`src/rtl/multi_task_scheduler_if.sv`:
```
// Bundles the per-channel event, configuration and status lines of the task scheduler.
// The master drives events and configuration; the slave (the scheduler) returns task status.
interface multi_task_scheduler_if #(
   parameter int NUM_CH  = 4,
   parameter int TIMER_W = 8
);
   logic [NUM_CH-1:0]         event_in;
   logic [2*NUM_CH-1:0]       cfg_mode;
   logic [NUM_CH*TIMER_W-1:0] cfg_duration;
   logic [NUM_CH-1:0]         cfg_retrigger;
   logic [NUM_CH-1:0]         cancel;
   logic [NUM_CH-1:0]         task_active;
   logic [NUM_CH-1:0]         task_done;
   logic [NUM_CH-1:0]         trig_dropped;

   modport master (
      output event_in, cfg_mode, cfg_duration, cfg_retrigger, cancel,
      input  task_active, task_done, trig_dropped
   );

   modport slave (
      input  event_in, cfg_mode, cfg_duration, cfg_retrigger, cancel,
      output task_active, task_done, trig_dropped
   );
endinterface

```
`src/rtl/multi_task_scheduler.sv`:
```
// Independent per-channel event-triggered task timers: each channel turns an edge or level
// on its event line into a fixed-length active window, with retrigger, drop and cancel handling.
//
// state  | meaning
// idle   | timer == 0, task_active low, a trigger with nonzero duration loads the timer
// active | timer  > 0, counts down; terminal count (timer == 1) ends the task with task_done
module multi_task_scheduler #(
   parameter int NUM_CH  = 4,
   parameter int TIMER_W = 8
) (
   input  logic                  clk,
   input  logic                  rst_n,
   multi_task_scheduler_if.slave bus
);

   localparam logic [1:0] MODE_RISE  = 2'b00;
   localparam logic [1:0] MODE_FALL  = 2'b01;
   localparam logic [1:0] MODE_LEVEL = 2'b10;
   localparam logic [1:0] MODE_BOTH  = 2'b11;

   logic [TIMER_W-1:0] timer_q [NUM_CH];
   logic [TIMER_W-1:0] timer_d [NUM_CH];
   logic [NUM_CH-1:0]  prev_q;
   logic [NUM_CH-1:0]  active_q, active_d;
   logic [NUM_CH-1:0]  done_q, done_d;
   logic [NUM_CH-1:0]  drop_q, drop_d;
   logic [NUM_CH-1:0]  trig;

   always_comb begin
      for (int i = 0; i < NUM_CH; i++) begin
         logic [1:0]         mode;
         logic [TIMER_W-1:0] dur;
         mode       = bus.cfg_mode[2*i +: 2];
         dur        = bus.cfg_duration[i*TIMER_W +: TIMER_W];
         timer_d[i] = timer_q[i];
         active_d[i] = active_q[i];
         done_d[i]  = 1'b0;
         drop_d[i]  = 1'b0;

         case (mode)
            MODE_RISE:  trig[i] = bus.event_in[i] & ~prev_q[i];
            MODE_FALL:  trig[i] = ~bus.event_in[i] & prev_q[i];
            MODE_LEVEL: trig[i] = bus.event_in[i];
            MODE_BOTH:  trig[i] = bus.event_in[i] ^ prev_q[i];
            default:    trig[i] = 1'b0;
         endcase

         if (bus.cancel[i]) begin
            timer_d[i]  = '0;
            active_d[i] = 1'b0;
         end else if (timer_q[i] == '0) begin
            if (trig[i] && dur != '0) begin
               timer_d[i]  = dur;
               active_d[i] = 1'b1;
            end
         end else if (trig[i] && bus.cfg_retrigger[i] && dur != '0) begin
            timer_d[i]  = dur;
            active_d[i] = 1'b1;
         end else begin
            // A level trigger while busy is simply re-presented later, so only edges count as dropped.
            drop_d[i]  = trig[i] && (mode != MODE_LEVEL) && !bus.cfg_retrigger[i];
            timer_d[i] = timer_q[i] - 1'b1;
            if (timer_q[i] == TIMER_W'(1)) begin
               active_d[i] = 1'b0;
               done_d[i]   = 1'b1;
            end
         end
      end
   end

   always_ff @(posedge clk or negedge rst_n) begin
      if (!rst_n) begin
         for (int i = 0; i < NUM_CH; i++) begin
            timer_q[i] <= '0;
         end
         prev_q   <= '0;
         active_q <= '0;
         done_q   <= '0;
         drop_q   <= '0;
      end else begin
         for (int i = 0; i < NUM_CH; i++) begin
            timer_q[i] <= timer_d[i];
         end
         prev_q   <= bus.event_in;
         active_q <= active_d;
         done_q   <= done_d;
         drop_q   <= drop_d;
      end
   end

   assign bus.task_active  = active_q;
   assign bus.task_done    = done_q;
   assign bus.trig_dropped = drop_q;

endmodule
```
`src/flat_wrapper.sv`:
```
// flat-port wrapper written by rule: the top's interface ports become plain ports
module multi_task_scheduler_flat 
#(
   parameter int NUM_CH  = 4,
   parameter int TIMER_W = 8
)
  (clk, rst_n, bus_event_in, bus_cfg_mode, bus_cfg_duration, bus_cfg_retrigger, bus_cancel, bus_task_active, bus_task_done, bus_trig_dropped);
  multi_task_scheduler_if #(.NUM_CH(NUM_CH), .TIMER_W(TIMER_W)) bus_i ();
  input  logic clk;
  input  logic rst_n;
  input wire logic [$bits(bus_i.event_in)-1:0] bus_event_in;
  input wire logic [$bits(bus_i.cfg_mode)-1:0] bus_cfg_mode;
  input wire logic [$bits(bus_i.cfg_duration)-1:0] bus_cfg_duration;
  input wire logic [$bits(bus_i.cfg_retrigger)-1:0] bus_cfg_retrigger;
  input wire logic [$bits(bus_i.cancel)-1:0] bus_cancel;
  output wire logic [$bits(bus_i.task_active)-1:0] bus_task_active;
  output wire logic [$bits(bus_i.task_done)-1:0] bus_task_done;
  output wire logic [$bits(bus_i.trig_dropped)-1:0] bus_trig_dropped;
  assign bus_i.event_in = bus_event_in;
  assign bus_i.cfg_mode = bus_cfg_mode;
  assign bus_i.cfg_duration = bus_cfg_duration;
  assign bus_i.cfg_retrigger = bus_cfg_retrigger;
  assign bus_i.cancel = bus_cancel;
  assign bus_task_active = bus_i.task_active;
  assign bus_task_done = bus_i.task_done;
  assign bus_trig_dropped = bus_i.trig_dropped;
  multi_task_scheduler #(.NUM_CH(NUM_CH), .TIMER_W(TIMER_W)) u_core (.clk(clk), .rst_n(rst_n), .bus(bus_i));
endmodule
```
`config.mk`:
```
export PLATFORM = ihp-sg13g2
export DESIGN_NAME = multi_task_scheduler_flat
export DESIGN_NICKNAME = d
export VERILOG_FILES = /design/src/rtl/multi_task_scheduler_if.sv /design/src/rtl/multi_task_scheduler.sv /design/src/flat_wrapper.sv
export SDC_FILE = /design/constraint.sdc
export NUM_CORES = 1
export LEC_CHECK = 0
export ABC_CLOCK_PERIOD_IN_PS = 4000
export BUFFER_PORTS_ARGS = -buffer_cell sg13g2_buf_4
export CAP_MARGIN = 0
export CORE_MARGIN = 25
export CORE_UTILIZATION = 45
export DETAILED_ROUTE_END_ITERATION = 12
export PLACE_DENSITY_LB_ADDON = 0.15
export SYNTH_ARGS = -nofsm -noshare
export SYNTH_HDL_FRONTEND = slang
export SYNTH_SLANG_ARGS = --single-unit
```
`constraint.sdc`:
```
create_clock -name clk -period 4 [get_ports clk]
set_clock_uncertainty 0.1 [all_clocks]
set_input_delay 1 -clock clk [delete_from_list [all_inputs] [get_ports clk]]
set_output_delay 1 -clock clk [all_outputs]
set_load 0.02 [all_outputs]
```
# --- Word level (Yosys, flattened, before mapping) ---
# Index checks and enable logic that the tools add are counted.
totals:
  register_bits: 48
  in_bits: 54
  output_inout_bits: 12
  word_cells: 171
op_classes:
  add_sub_neg: 4
  n_eq_ne: 24
  mux: 68
  bitwise: 20
  n_reduce_logical: 44
op_table:
  columns: ["cell", "n"]
  rows:
  - ["2-to-1 mux 8 bit", 16]
  - ["2-to-1 mux 1 bit", 48]
  - ["== test 8 x 1 -> 1 bit (second input constant)", 4]
  - ["zero test 8 bit", 4]
  - ["nonzero test 8 bit", 4]
  - ["subtractor 8 x 1 -> 8 bit (second input constant)", 4]
  - ["logical AND 1 bit", 20]
  - ["== test 2 bit (second input constant)", 8]
  - ["one-hot mux 1 bit (4 select lines)", 4]
  - ["nonzero test 4 bit", 4]
  - ["inequality test 3 bit (second input constant)", 4]
  - ["AND 1 bit", 8]
  - ["== test 2 x 1 -> 1 bit (second input constant)", 4]
  - ["zero test 2 bit", 4]
  - ["inequality test 2 bit (second input constant)", 4]
  - ["inverter 1 bit", 8]
  - ["AND reduction 2 bit", 4]
  - ["zero test 1 bit", 4]
  - ["bitwise XOR 1 bit", 4]

# --- Depth between registers and ports, before layout ---
# Gate-level depths: netlist (run 1).
depth:
  word_depth: 8
  ltp_mapped: 7
  ltp_nobuf: 5

# --- Worst setup path after synthesis (run 1) ---
# Ideal clock, no wire load.
synth_path:
  path_type: "input port to flip-flop"
  from: "in bus_cfg_mode[7]"
  to: "reg u_core.timer_q[2] in the netlist's numbering"
  setup_time_ns: 0.138
  t_arrival_ns: 1.738
  required_ns: 3.762
  path_slack_ns: 2.024
  stages: 7
  n_path_buf: 2
  cell_sequence: "nor2b_1 > a22oi_1 > a221oi_1 > buf_2 > buf_2 > nand2_1 > a221oi_1"
synth_via:
  elab_chain_len: 7
  elab_cells_between_ends: 12
  classes_between: "4 x eq/ne; 4 x mux; 4 x reduce/logical"
synth_rtl:
  columns: ["element", "line", "text"]
  rows:
  - ["start: declaration", "flat_wrapper.sv:12", "input wire logic [$bits(bus_i.cfg_mode)-1:0] bus_cfg_mode;"]
  - ["== test 2 bit, or another cell as far along", "multi_task_scheduler.sv:40", "case (mode)"]
  - ["one-hot mux 1 bit (4 select lines) *", "multi_task_scheduler.sv:40", null]
  - ["logical AND 1 bit (2 in series)", "multi_task_scheduler.sv:56", "end else if (trig[i] && bus.cfg_retrigger[i] && dur != '0) begin"]
  - ["2-to-1 mux 8 bit", "multi_task_scheduler.sv:56", null]
  - ["2-to-1 mux 8 bit", "multi_task_scheduler.sv:51", "end else if (timer_q[i] == '0) begin"]
  - ["2-to-1 mux 8 bit", "multi_task_scheduler.sv:48", "if (bus.cancel[i]) begin"]
  - ["end signal: indexed assignment", "multi_task_scheduler.sv:82", "timer_q[i] <= timer_d[i];"]
  - ["end: declaration", "multi_task_scheduler.sv:21", "logic [TIMER_W-1:0] timer_q [NUM_CH];"]
# Mark *: on every way between the ends. The rest lies on a longest branch, timed or not.
# A chain may end at the register's enable or synchronous reset.

# --- Worst setup path in the final report (run 1) ---
# Ends and elaborated chain as after synthesis.

==> impl_metrics.yaml, run 1 <==
run_status:
  status: "finished clean"
place:
  io_buffer_count: 65
  place_congestion: 0.516
  post-place-ws_ns: 1.63
  hpwl_um: 8310
  placed_area_um2: 5990
die:
  io_pins: 66
  floorplan.initialDensity: 0.468
  nWellTaps: 0
  std_cell_rows: 27
  fp.coreArea_um2: 10700
  dieHeight_um: 156
  fp.dieArea_um2: 24200
  die_width_um: 156
synthesis:
  post_synthesis_register_bit_count: 48
  synth.distinct_cells: 28
  netlist_area_um2: 5030
  postSynth.topFlopCell: "dfrbpq_1"
  synth_fp_nets: 376
  ys_warn_count: 1
  postSynthAreaPerCell_um2: 15.6
  synth_cells: 322
  synth.yosys.seq_area_share: 0.468
final_layout:
  antenna_cells: 0
  finalNetCount: 456
  layout-area-overhead-vs-synth_pct: 21.8
  final_util: 0.571
  final_layout_size_suffix_gt1_frac: 0.195
  design_area_um2: 6120
hold_path:
  hp-start: "u_core.bus.task_active[3]"
  worst_hold_check_path_type: "reg -> reg"
cts:
  master_cell_of_the_clock_root_buffer: "buf_4"
  clk_pin_slew_worst_paths_ns: 0.05
  tritoncts: "done"
  post_cts_resized: 0
  worst_skew_pair.late_latency_ns: 0.23
  postCtsHoldBufs: 0
  cts.repair_timing.setup_buffer_count: 0
  max-clock-path-buffers: 2
  cts_sinks: 48
  htreeDepth: 3
  tritoncts.num_buffers: 9
sta:
  clock_period_minus_final_worst_setup_slack_ns: 2.18
  period_share: 0.545
  postLayoutSetupSlackWorst_ns: 1.82
  unrepaired_setup_endpoints_after_global_routing: "false"
  pins_over_their_fanout_limit: 0
  tns_ns: 0
  setup-violations-final: 0
  slew-limit-headroom: 0.831
  transition_time_of_the_tightest_slew_check_pin_ns: 0.425
  achievable-frequency_mhz: 459
  final-max-slew-violation-count: 0
  report.final.hold_viol_count: 0
drt:
  total_vias_in_the_final_route: 2566
  drt_first_iter_violations: 203
  route.antenna.remaining_nets: 0
  drt_pre_antenna_iters: 4
  detail_route.wl_per_cell_um: 25.6
  routed_wl_um: 10200
  drt-vias-per-instance: 6.42
  route.detailed.drc: 0
power:
  power.static_leakage_nw: 320
  max-vdd-ir-drop_mv: 2.45
  power.density_nw_per_um2: 272
worst_setup_path:
  critical_path_class: "in -> reg"
  crit_required_ns: 3.98
  crit_start: "bus_cfg_mode[7]"
  critical_path_peak_fanout: 7
  timing.critical_path.arrival_ns: 2.16
  reg2reg_from: "u_core.prev_q[3]"
  crit_path_end_kind: "flip-flop"
  start_kind: "primary input"
global_route:
  grt_max_degree: 9
  global_route_wire_length_before_repair_um: 16700
  groute.usage.overall: 0.0601
  grt.overflow.total: 0
  grt_antenna_before_repair: 0
  via_count_of_the_first_global_routing_pass: 2717
job:
  max_cap_viol_count: 0
layout by cell type (no fill, tap or decap):
master	Yosys	routed
a21o_1	9	9
a21oi_1	23	23
a221oi_1	13	13
a22oi_1	7	7
and2_1	6	6
buf_1	6	14
buf_4	0	74
dfrbpq_1	48	48
inv_1	19	19
mux2_1	1	1
nand2_1	19	19
nand2b_1	14	14
nand3_1	15	15
nand3b_1	6	6
nand4_1	6	6
nor2_1	16	16
nor2b_1	19	19
nor2b_2	1	1
nor3_1	15	15
nor3_2	1	1
nor4_1	15	15
nor4_2	2	2
o21ai_1	27	27
or2_1	7	7
or3_1	8	8
or4_1	2	2
xnor2_1	8	8
xor2_1	5	5
layout make-up:
cell class,instances,area (um^2)
sequential,48,2350
fill,599,4610
timing repair buffer,79,1050
multi-input combinational,245,2490
clock buffer,9,131
inverter,19,103
final timing paths:
| check | end | slack (ns) | cells past startpoint |
|---|---|---|---|
| max in group asynchronous | u_core.timer_q[10] | 2.23 | 4 |
| min | u_core.bus.task_active[3] | 0.21 | 2 |
| min reg2reg | u_core.bus.task_active[3] | 0.21 | 2 |
| max | u_core.timer_q[2] | 1.82 | 8 |
| min in group asynchronous | u_core.prev_q[0] | 0.87 | 1 |
| max reg2reg | u_core.timer_q[2] | 2.50 | 7 |
cells in the mapped netlist, types with 4 or more instances:
library cell  number  area share
nand2_1           19       0.027
nand2b_1          14       0.025
a21o_1             9       0.023
nand3_1           15       0.027
buf_2              4      0.0072
or3_1              8       0.020
nor4_1            15       0.032
nor3_1            15       0.027
and2_1             6       0.011
xnor2_1            8       0.023
a221oi_1          13       0.038
or2_1              7       0.013
o21ai_1           27       0.049
inv_1             19       0.021
a21oi_1           23       0.042
buf_1              6      0.0087
nor2b_1           19       0.034
nor2_1            16       0.023
xor2_1             5       0.014
nand3b_1           6       0.015
dfrbpq_1          48        0.47
a22oi_1            7       0.015
nand4_1            6       0.013
state kept, by name, summed over array words and instances, names as in the netlist:
name                     count
u_core.timer_q              32
u_core.bus.task_done         4
u_core.bus.trig_dropped      4
u_core.prev_q                4
u_core.bus.task_active       4
stage by stage:
step,power [mW],instances,hold slack (ns)
2_1_floorplan,1.33,322,0.185
3_3_place_gp,1.47,391,0.191
3_5_place_dp,1.48,391,0.193
4_1_cts,1.67,400,0.208
5_1_grt,1.78,400,0.228
6_report,1.67,400,0.210
power breakdown:
group          internal [mW]  switching, mW  total (mW)
Sequential             0.832         0.0750       0.907
Combinational          0.277          0.296       0.573
Clock                 0.0829          0.103       0.186
worst max-delay path, cell delays in order:
cell	delay, ns
buf_4	0.07
nor2b_1	0.10
a22oi_1	0.11
a221oi_1	0.30
buf_1	0.21
buf_1	0.17
o21ai_1	0.09
a221oi_1	0.13
metal layers:
layer / part of all wire / wire, um / global-route usage / vias up
Metal3: 0.46 / 4740 / 0.0985 / 44
Metal1: - / - / - / 1353
Metal2: 0.51 / 5260 / 0.147 / 1169
Metal5: 0 / 0 / 0 / -
Metal4: 0.023 / 234 / 0.000189 / 0
kinds of logic after synthesis:
kind of cell           after synthesis  synth area share
AND/OR/NAND/NOR                    152             0.289
multiplexers                         1           0.00361
AO/OA/AOI/OAI                       79             0.166
buffers and inverters               29            0.0365
flip-flops                          48             0.468
XOR/XNOR                            13            0.0375
No activity file was read; power rests on OpenSTA's default activity.
==> inputs of run 2 (changes only) <==
ABC_CLOCK_PERIOD_IN_PS = 2000   (was 4000)
clock period = 2 ns   (was 4 ns; I/O delays follow)
==> run 2 against run 1 <==
Against the previous run: first-iteration DRC count shrank 0.49%; power up 100%; register-to-register slack got worse by 1.9 ns; cell count up 0.25%; non-clock buffer count grew 1; sequential cell count unchanged; setup slack got worse by 1.4 ns; sequential share of layout area is 0.091 points lower; clock-buffer cell count unchanged; clock power rose by 100%; hold slack improved by 0.0038 ns; largest power group unchanged.
==> impl_metrics.yaml, run 2 (same netlist as run 1, synthesis figures left out) <==
run_status:
  status: "finished clean"
power:
  internal-power_mw: 2.39
  clock_power_share: 0.111
  fin_total_pwr_mw: 3.34
  power.density_nw_per_um2: 545
  max-vdd-ir-drop_mv: 5.09
  pwr-share-seq: 0.542
  comb_power_share: 0.347
  power_switching_mw: 0.956
  power.static_leakage_nw: 322
  power.switching_fraction: 0.286
final_layout:
  footprint_of_the_multi_input_gates_um2: 2490
  final_layout_size_suffix_gt1_frac: 0.204
  layout.cells.most_common: "buf_4"
  antenna_cells: 0
  layout-area-overhead-vs-synth_pct: 22.1
  final_util: 0.572
  design_area_um2: 6140
  largest_register_ff_count: 32
  register_area_um2: 2350
  largest-register: "u_core.timer_q"
  fillers: 594
  finalNetCount: 457
  layout_common_cells: "buf_4 (74), dfrbpq_1 (48), o21ai_1 (27)"
drt:
  routed-wl-metal4_um: 337
  route.antenna.remaining_nets: 0
  drt-vias-per-instance: 6.58
  drt_pre_antenna_iters: 4
  top_layer: "Metal4"
  route.detailed.drc: 0
  route.metal3.wl_um: 5030
  routed_wl_um: 10300
  total_vias_in_the_final_route: 2638
  drt_first_iter_violations: 202
  detail_route.wl_per_cell_um: 25.8
  route.layer.metal2.wl_um: 4970
place:
  io_buffer_count: 65
  placed_area_um2: 6010
  hpwl_um: 8350
  place_congestion: 0.519
sta:
  clock_period_minus_final_worst_setup_slack_ns: 1.62
  transition_time_of_the_tightest_slew_check_pin_ns: 0.461
  holdWs_ns: 0.214
  unrepaired_setup_endpoints_after_global_routing: "false"
  tns_ns: 0
  setup-violations-final: 0
  achievable-frequency_mhz: 619
  pins_over_their_fanout_limit: 0
  slew-limit-headroom: 0.816
  period_share: 0.808
  final-max-slew-violation-count: 0
  report.final.hold_viol_count: 0
worst_setup_path:
  timing.critical_path.arrival_ns: 1.60
  critical_path_peak_fanout: 7
  critical_path_class: "in -> reg"
  crit_path_end_kind: "flip-flop"
  crit_required_ns: 1.98
  reg2reg_from: "u_core.prev_q[3]"
  start_kind: "primary input"
  crit_start: "bus_cfg_mode[7]"
job:
  max_cap_viol_count: 0
hold_path:
  hp-start: "u_core.bus.task_active[3]"
  worst_hold_check_path_type: "reg -> reg"
die:
  std_cell_rows: 27
  io_pins: 66
  die_width_um: 156
  nWellTaps: 0
  floorplan.initialDensity: 0.468
  fp.dieArea_um2: 24200
  dieHeight_um: 156
  fp.coreArea_um2: 10700
cts:
  cts_sinks: 48
  master_cell_of_the_clock_root_buffer: "buf_4"
  htreeDepth: 3
  postCtsHoldBufs: 0
  worst_skew_pair.late_latency_ns: 0.23
  cts.repair_timing.setup_buffer_count: 0
  post_cts_resized: 0
  tritoncts: "done"
  clk_pin_slew_worst_paths_ns: 0.04
  tritoncts.num_buffers: 9
  max-clock-path-buffers: 2
global_route:
  via_count_of_the_first_global_routing_pass: 2737
  grt_antenna_before_repair: 0
  global_route_wire_length_before_repair_um: 16700
  grt_max_degree: 9
  grt.overflow.total: 0
  groute.usage.overall: 0.0598
-- run 2: layout make-up --
class,instances,share of cell area
timing repair buffer,80,0.173
inverter,19,0.0169
sequential,48,0.383
multi-input combinational,245,0.406
clock buffer,9,0.0213
-- run 2: power groups by stage --
stage	clock, mW	combinational [mW]	sequential [mW]
2_1_floorplan	0	0.853	1.81
3_3_place_gp	0	1.12	1.82
3_5_place_dp	0	1.14	1.83
4_1_cts	0.387	1.15	1.81
5_1_grt	0.422	1.31	1.84
6_report	0.373	1.16	1.81
-- run 2: layer usage --
layer,vias to the layer above,global-route usage
Metal2,1201,0.141
Metal5,-,0
Metal4,0,0.000757
Metal1,1358,-
Metal3,79,0.102
-- run 2: stage by stage --
step	setup WS [ns]	cells
6_report	0.384	401
3_5_place_dp	0.167	392
2_1_floorplan	0.524	322
4_1_cts	0.419	401
5_1_grt	0.241	401
3_3_place_gp	0.237	392
-- run 2: critical path, stage by stage --
cell and delay (ns):
buf_4 0.07, nor2b_1 0.10, a22oi_1 0.11, a221oi_1 0.42, buf_2 0.21, nand2_1 0.06
a221oi_1 0.13
-- run 2: worst paths after layout --
check | endpoint | cells after the start | slack (ns)
max | u_core.timer_q[2] | 7 | 0.38
min | u_core.bus.task_active[3] | 2 | 0.21
max reg2reg | u_core.timer_q[2] | 6 | 0.56
min reg2reg | u_core.bus.task_active[3] | 2 | 0.21
max in group asynchronous | u_core.timer_q[25] | 3 | 0.93
min in group asynchronous | u_core.prev_q[0] | 1 | 0.38
==> inputs of run 3 (changes only) <==
ABC_AREA = 1   (was unset)
ABC_CLOCK_PERIOD_IN_PS = 1320   (was 2000)
clock period = 1.32 ns   (was 2 ns; I/O delays follow)
==> run 3 against run 2 <==
Against the previous run: sequential cell count unchanged; critical endpoint is now u_core.timer_q[25]; cell count up 24%; wire length is 2.1% lower; combinational power is 76% higher; critical path type is now reg -> reg; largest cell class unchanged.
==> impl_metrics.yaml, run 3 <==
run_status:
  status: "finished clean"
worst_setup_path:
  critical_path_class: "reg -> reg"
  crit_path_end_kind: "flip-flop"
  crit_path_cell_trace: "nor2_2, nand2_2, nor2_2, inv_1, nor2_2, inv_2, nand2_2, buf_8, o21ai_1, nor2_1"
  critPathSlowestCell: "dfrbpq_1"
  crit_path_frequent_cell: "nor2_2"
  timing.critical_path.buf_inv: 3
  critical_path_peak_fanout: 6
  timing.critical_path.arrival_ns: 1.21
  start_kind: "flip-flop"
  crit_required_ns: 1.33
  critPathTopFamily: "simple AND/OR/NAND/NOR gates"
  critPathMaxStageDelay_ns: 0.21
sta:
  transition_time_of_the_tightest_slew_check_pin_ns: 0.225
  postLayoutSetupSlackWorst_ns: 0.113
  pins_over_their_fanout_limit: 0
  slew-limit-headroom: 0.910
  achievable-frequency_mhz: 828
  period_share: 0.915
  holdWs_ns: 0.0913
  clock_period_minus_final_worst_setup_slack_ns: 1.21
  tns_ns: 0
  report.final.hold_viol_count: 0
  setup-violations-final: 0
  final-max-slew-violation-count: 0
job:
  max_cap_viol_count: 0
place:
  numPlacedInstances: 484
  io_buffer_count: 65
  hpwl_um: 8430
  post-place-ws_ns: -0.0278
  place_congestion: 0.503
  placed_area_um2: 6380
cts:
  worst_skew_pair.late_latency_ns: 0.23
  clk_pin_slew_worst_paths_ns: 0.05
  max-clock-path-buffers: 2
  htreeDepth: 3
  postCtsHoldBufs: 0
  tritoncts.num_buffers: 9
  tritoncts: "done"
  cts_sinks: 48
  master_cell_of_the_clock_root_buffer: "buf_4"
drt:
  routed_wl_um: 10100
  route.antenna.remaining_nets: 0
  drt_pre_antenna_iters: 4
  total_vias_in_the_final_route: 2681
  route.detailed.drc: 0
  detail_route.wl_per_cell_um: 20.4
  drt_first_iter_violations: 194
  drt-vias-per-instance: 5.41
synthesis:
  ys_warn_count: 1
  synth_area_leaders: "dfrbpq_1 (45%), nand2_1 (9.7%), nor2_1 (8.0%)"
  synth_cells: 397
  yosys.cell_count.top_type: "nand2_1"
  postSynth.topFlopCell: "dfrbpq_1"
  synth_top_area_share: 0.448
  synth.yosys.seq_area_share: 0.448
  synthTopCellsByCount: "nand2_1 (70), nor2_1 (58), inv_1 (55)"
  netlist_area_um2: 5240
  synth.distinct_cells: 24
  synth_fp_nets: 451
  postSynthAreaPerCell_um2: 13.2
  post_synthesis_register_bit_count: 48
  synth_area_leader_cell: "dfrbpq_1"
final_layout:
  layoutNonFillerInstCount: 496
  layout_common_cells: "buf_4 (74), nand2_1 (70), nor2_1 (58)"
  antenna_cells: 0
  finalNetCount: 552
  largest-register: "u_core.timer_q"
  final_util: 0.578
  final_layout_size_suffix_gt1_frac: 0.240
  largest_register_ff_count: 32
  layout.cells.most_common: "buf_4"
  layout-area-overhead-vs-synth_pct: 24.9
  design_area_um2: 6550
global_route:
  via_count_of_the_first_global_routing_pass: 2779
  grt_max_degree: 9
  grt_antenna_before_repair: 0
  groute.usage.overall: 0.0579
  grt.overflow.total: 0
  global_route_wire_length_before_repair_um: 16300
power:
  power.static_leakage_nw: 338
  max-vdd-ir-drop_mv: 11.1
  power.switching_fraction: 0.309
  clock_power_share: 0.104
  comb_power_share: 0.379
  fin_total_pwr_mw: 5.39
  internal-power_mw: 3.72
  power.density_nw_per_um2: 822
  pwr-share-seq: 0.517
  power_switching_mw: 1.67
die:
  fp.dieArea_um2: 24900
  die_width_um: 158
  std_cell_rows: 28
  nWellTaps: 0
  io_pins: 66
  floorplan.initialDensity: 0.463
  fp.coreArea_um2: 11300
  dieHeight_um: 158
hold_path:
  worst_hold_check_path_type: "in -> reg"
[run 3: layout make-up]
type / count / area [um^2]
fillers: 636 / 4780
repair buffers: 91 / 1180
multi-input cells: 285 / 2520
inverters: 63 / 361
flip-flops and latches: 48 / 2360
clock buffers: 9 / 131
[run 3: what timing repair did]
action / in CTS / in global routing
setup buffers: 0 / 3
setup endpoints to repair: 0 / 5
gates resized for setup: 0 / 4
[run 3: final timing paths]
check	startpoint	to	slack, ns	cells past startpoint
max	u_core.timer_q[25]	u_core.timer_q[25]	0.11	10
min reg2reg	u_core.bus.task_active[1]	u_core.bus.task_active[1]	0.20	2
min in group asynchronous	rst_n	u_core.timer_q[20]	0.21	1
min	bus_event_in[2]	u_core.prev_q[2]	0.09	1
max in group asynchronous	rst_n	u_core.timer_q[28]	0.60	3
max reg2reg	u_core.timer_q[25]	u_core.timer_q[25]	0.11	10
[run 3: cells by family (layout without fill, tap and decap cells)]
kind of cell | count (synthesis) | in the layout | share of synthesized area
compound gates | 48 | 48 | 0.0862
xor+xnor | 12 | 12 | 0.0332
buf+inv | 64 | 163 | 0.0706
flops | 48 | 48 | 0.448
simple gates | 225 | 225 | 0.362
[run 3: worst register-to-register path, delay by kind of cell, from the launching register on]
| family | cells | stage delay [ns] |
|---|---|---|
| DFF | 1 | 0.21 |
| buffers and inverters | 3 | 0.22 |
| AOI/OAI and AO/OA | 1 | 0.05 |
| and+or+nand+nor | 6 | 0.52 |
[run 3: metal layers]
layer / global-route usage / routed length (um) / vias up / part of all wire
Metal4: 0 / 148 / 2 / 0.015
Metal2: 0.149 / 5580 / 1141 / 0.55
Metal1: - / - / 1494 / -
Metal3: 0.0892 / 4380 / 44 / 0.43
Metal5: 0 / 4 / - / 0.00040
[run 3: power by group through the flow]
stage	Sequential, mW	Combinational, mW	Clock, mW
2_1_floorplan	2.80	1.40	0
3_3_place_gp	2.80	1.95	0
3_5_place_dp	2.81	1.99	0
4_1_cts	2.78	2.00	0.579
5_1_grt	2.82	2.31	0.638
6_report	2.79	2.04	0.558
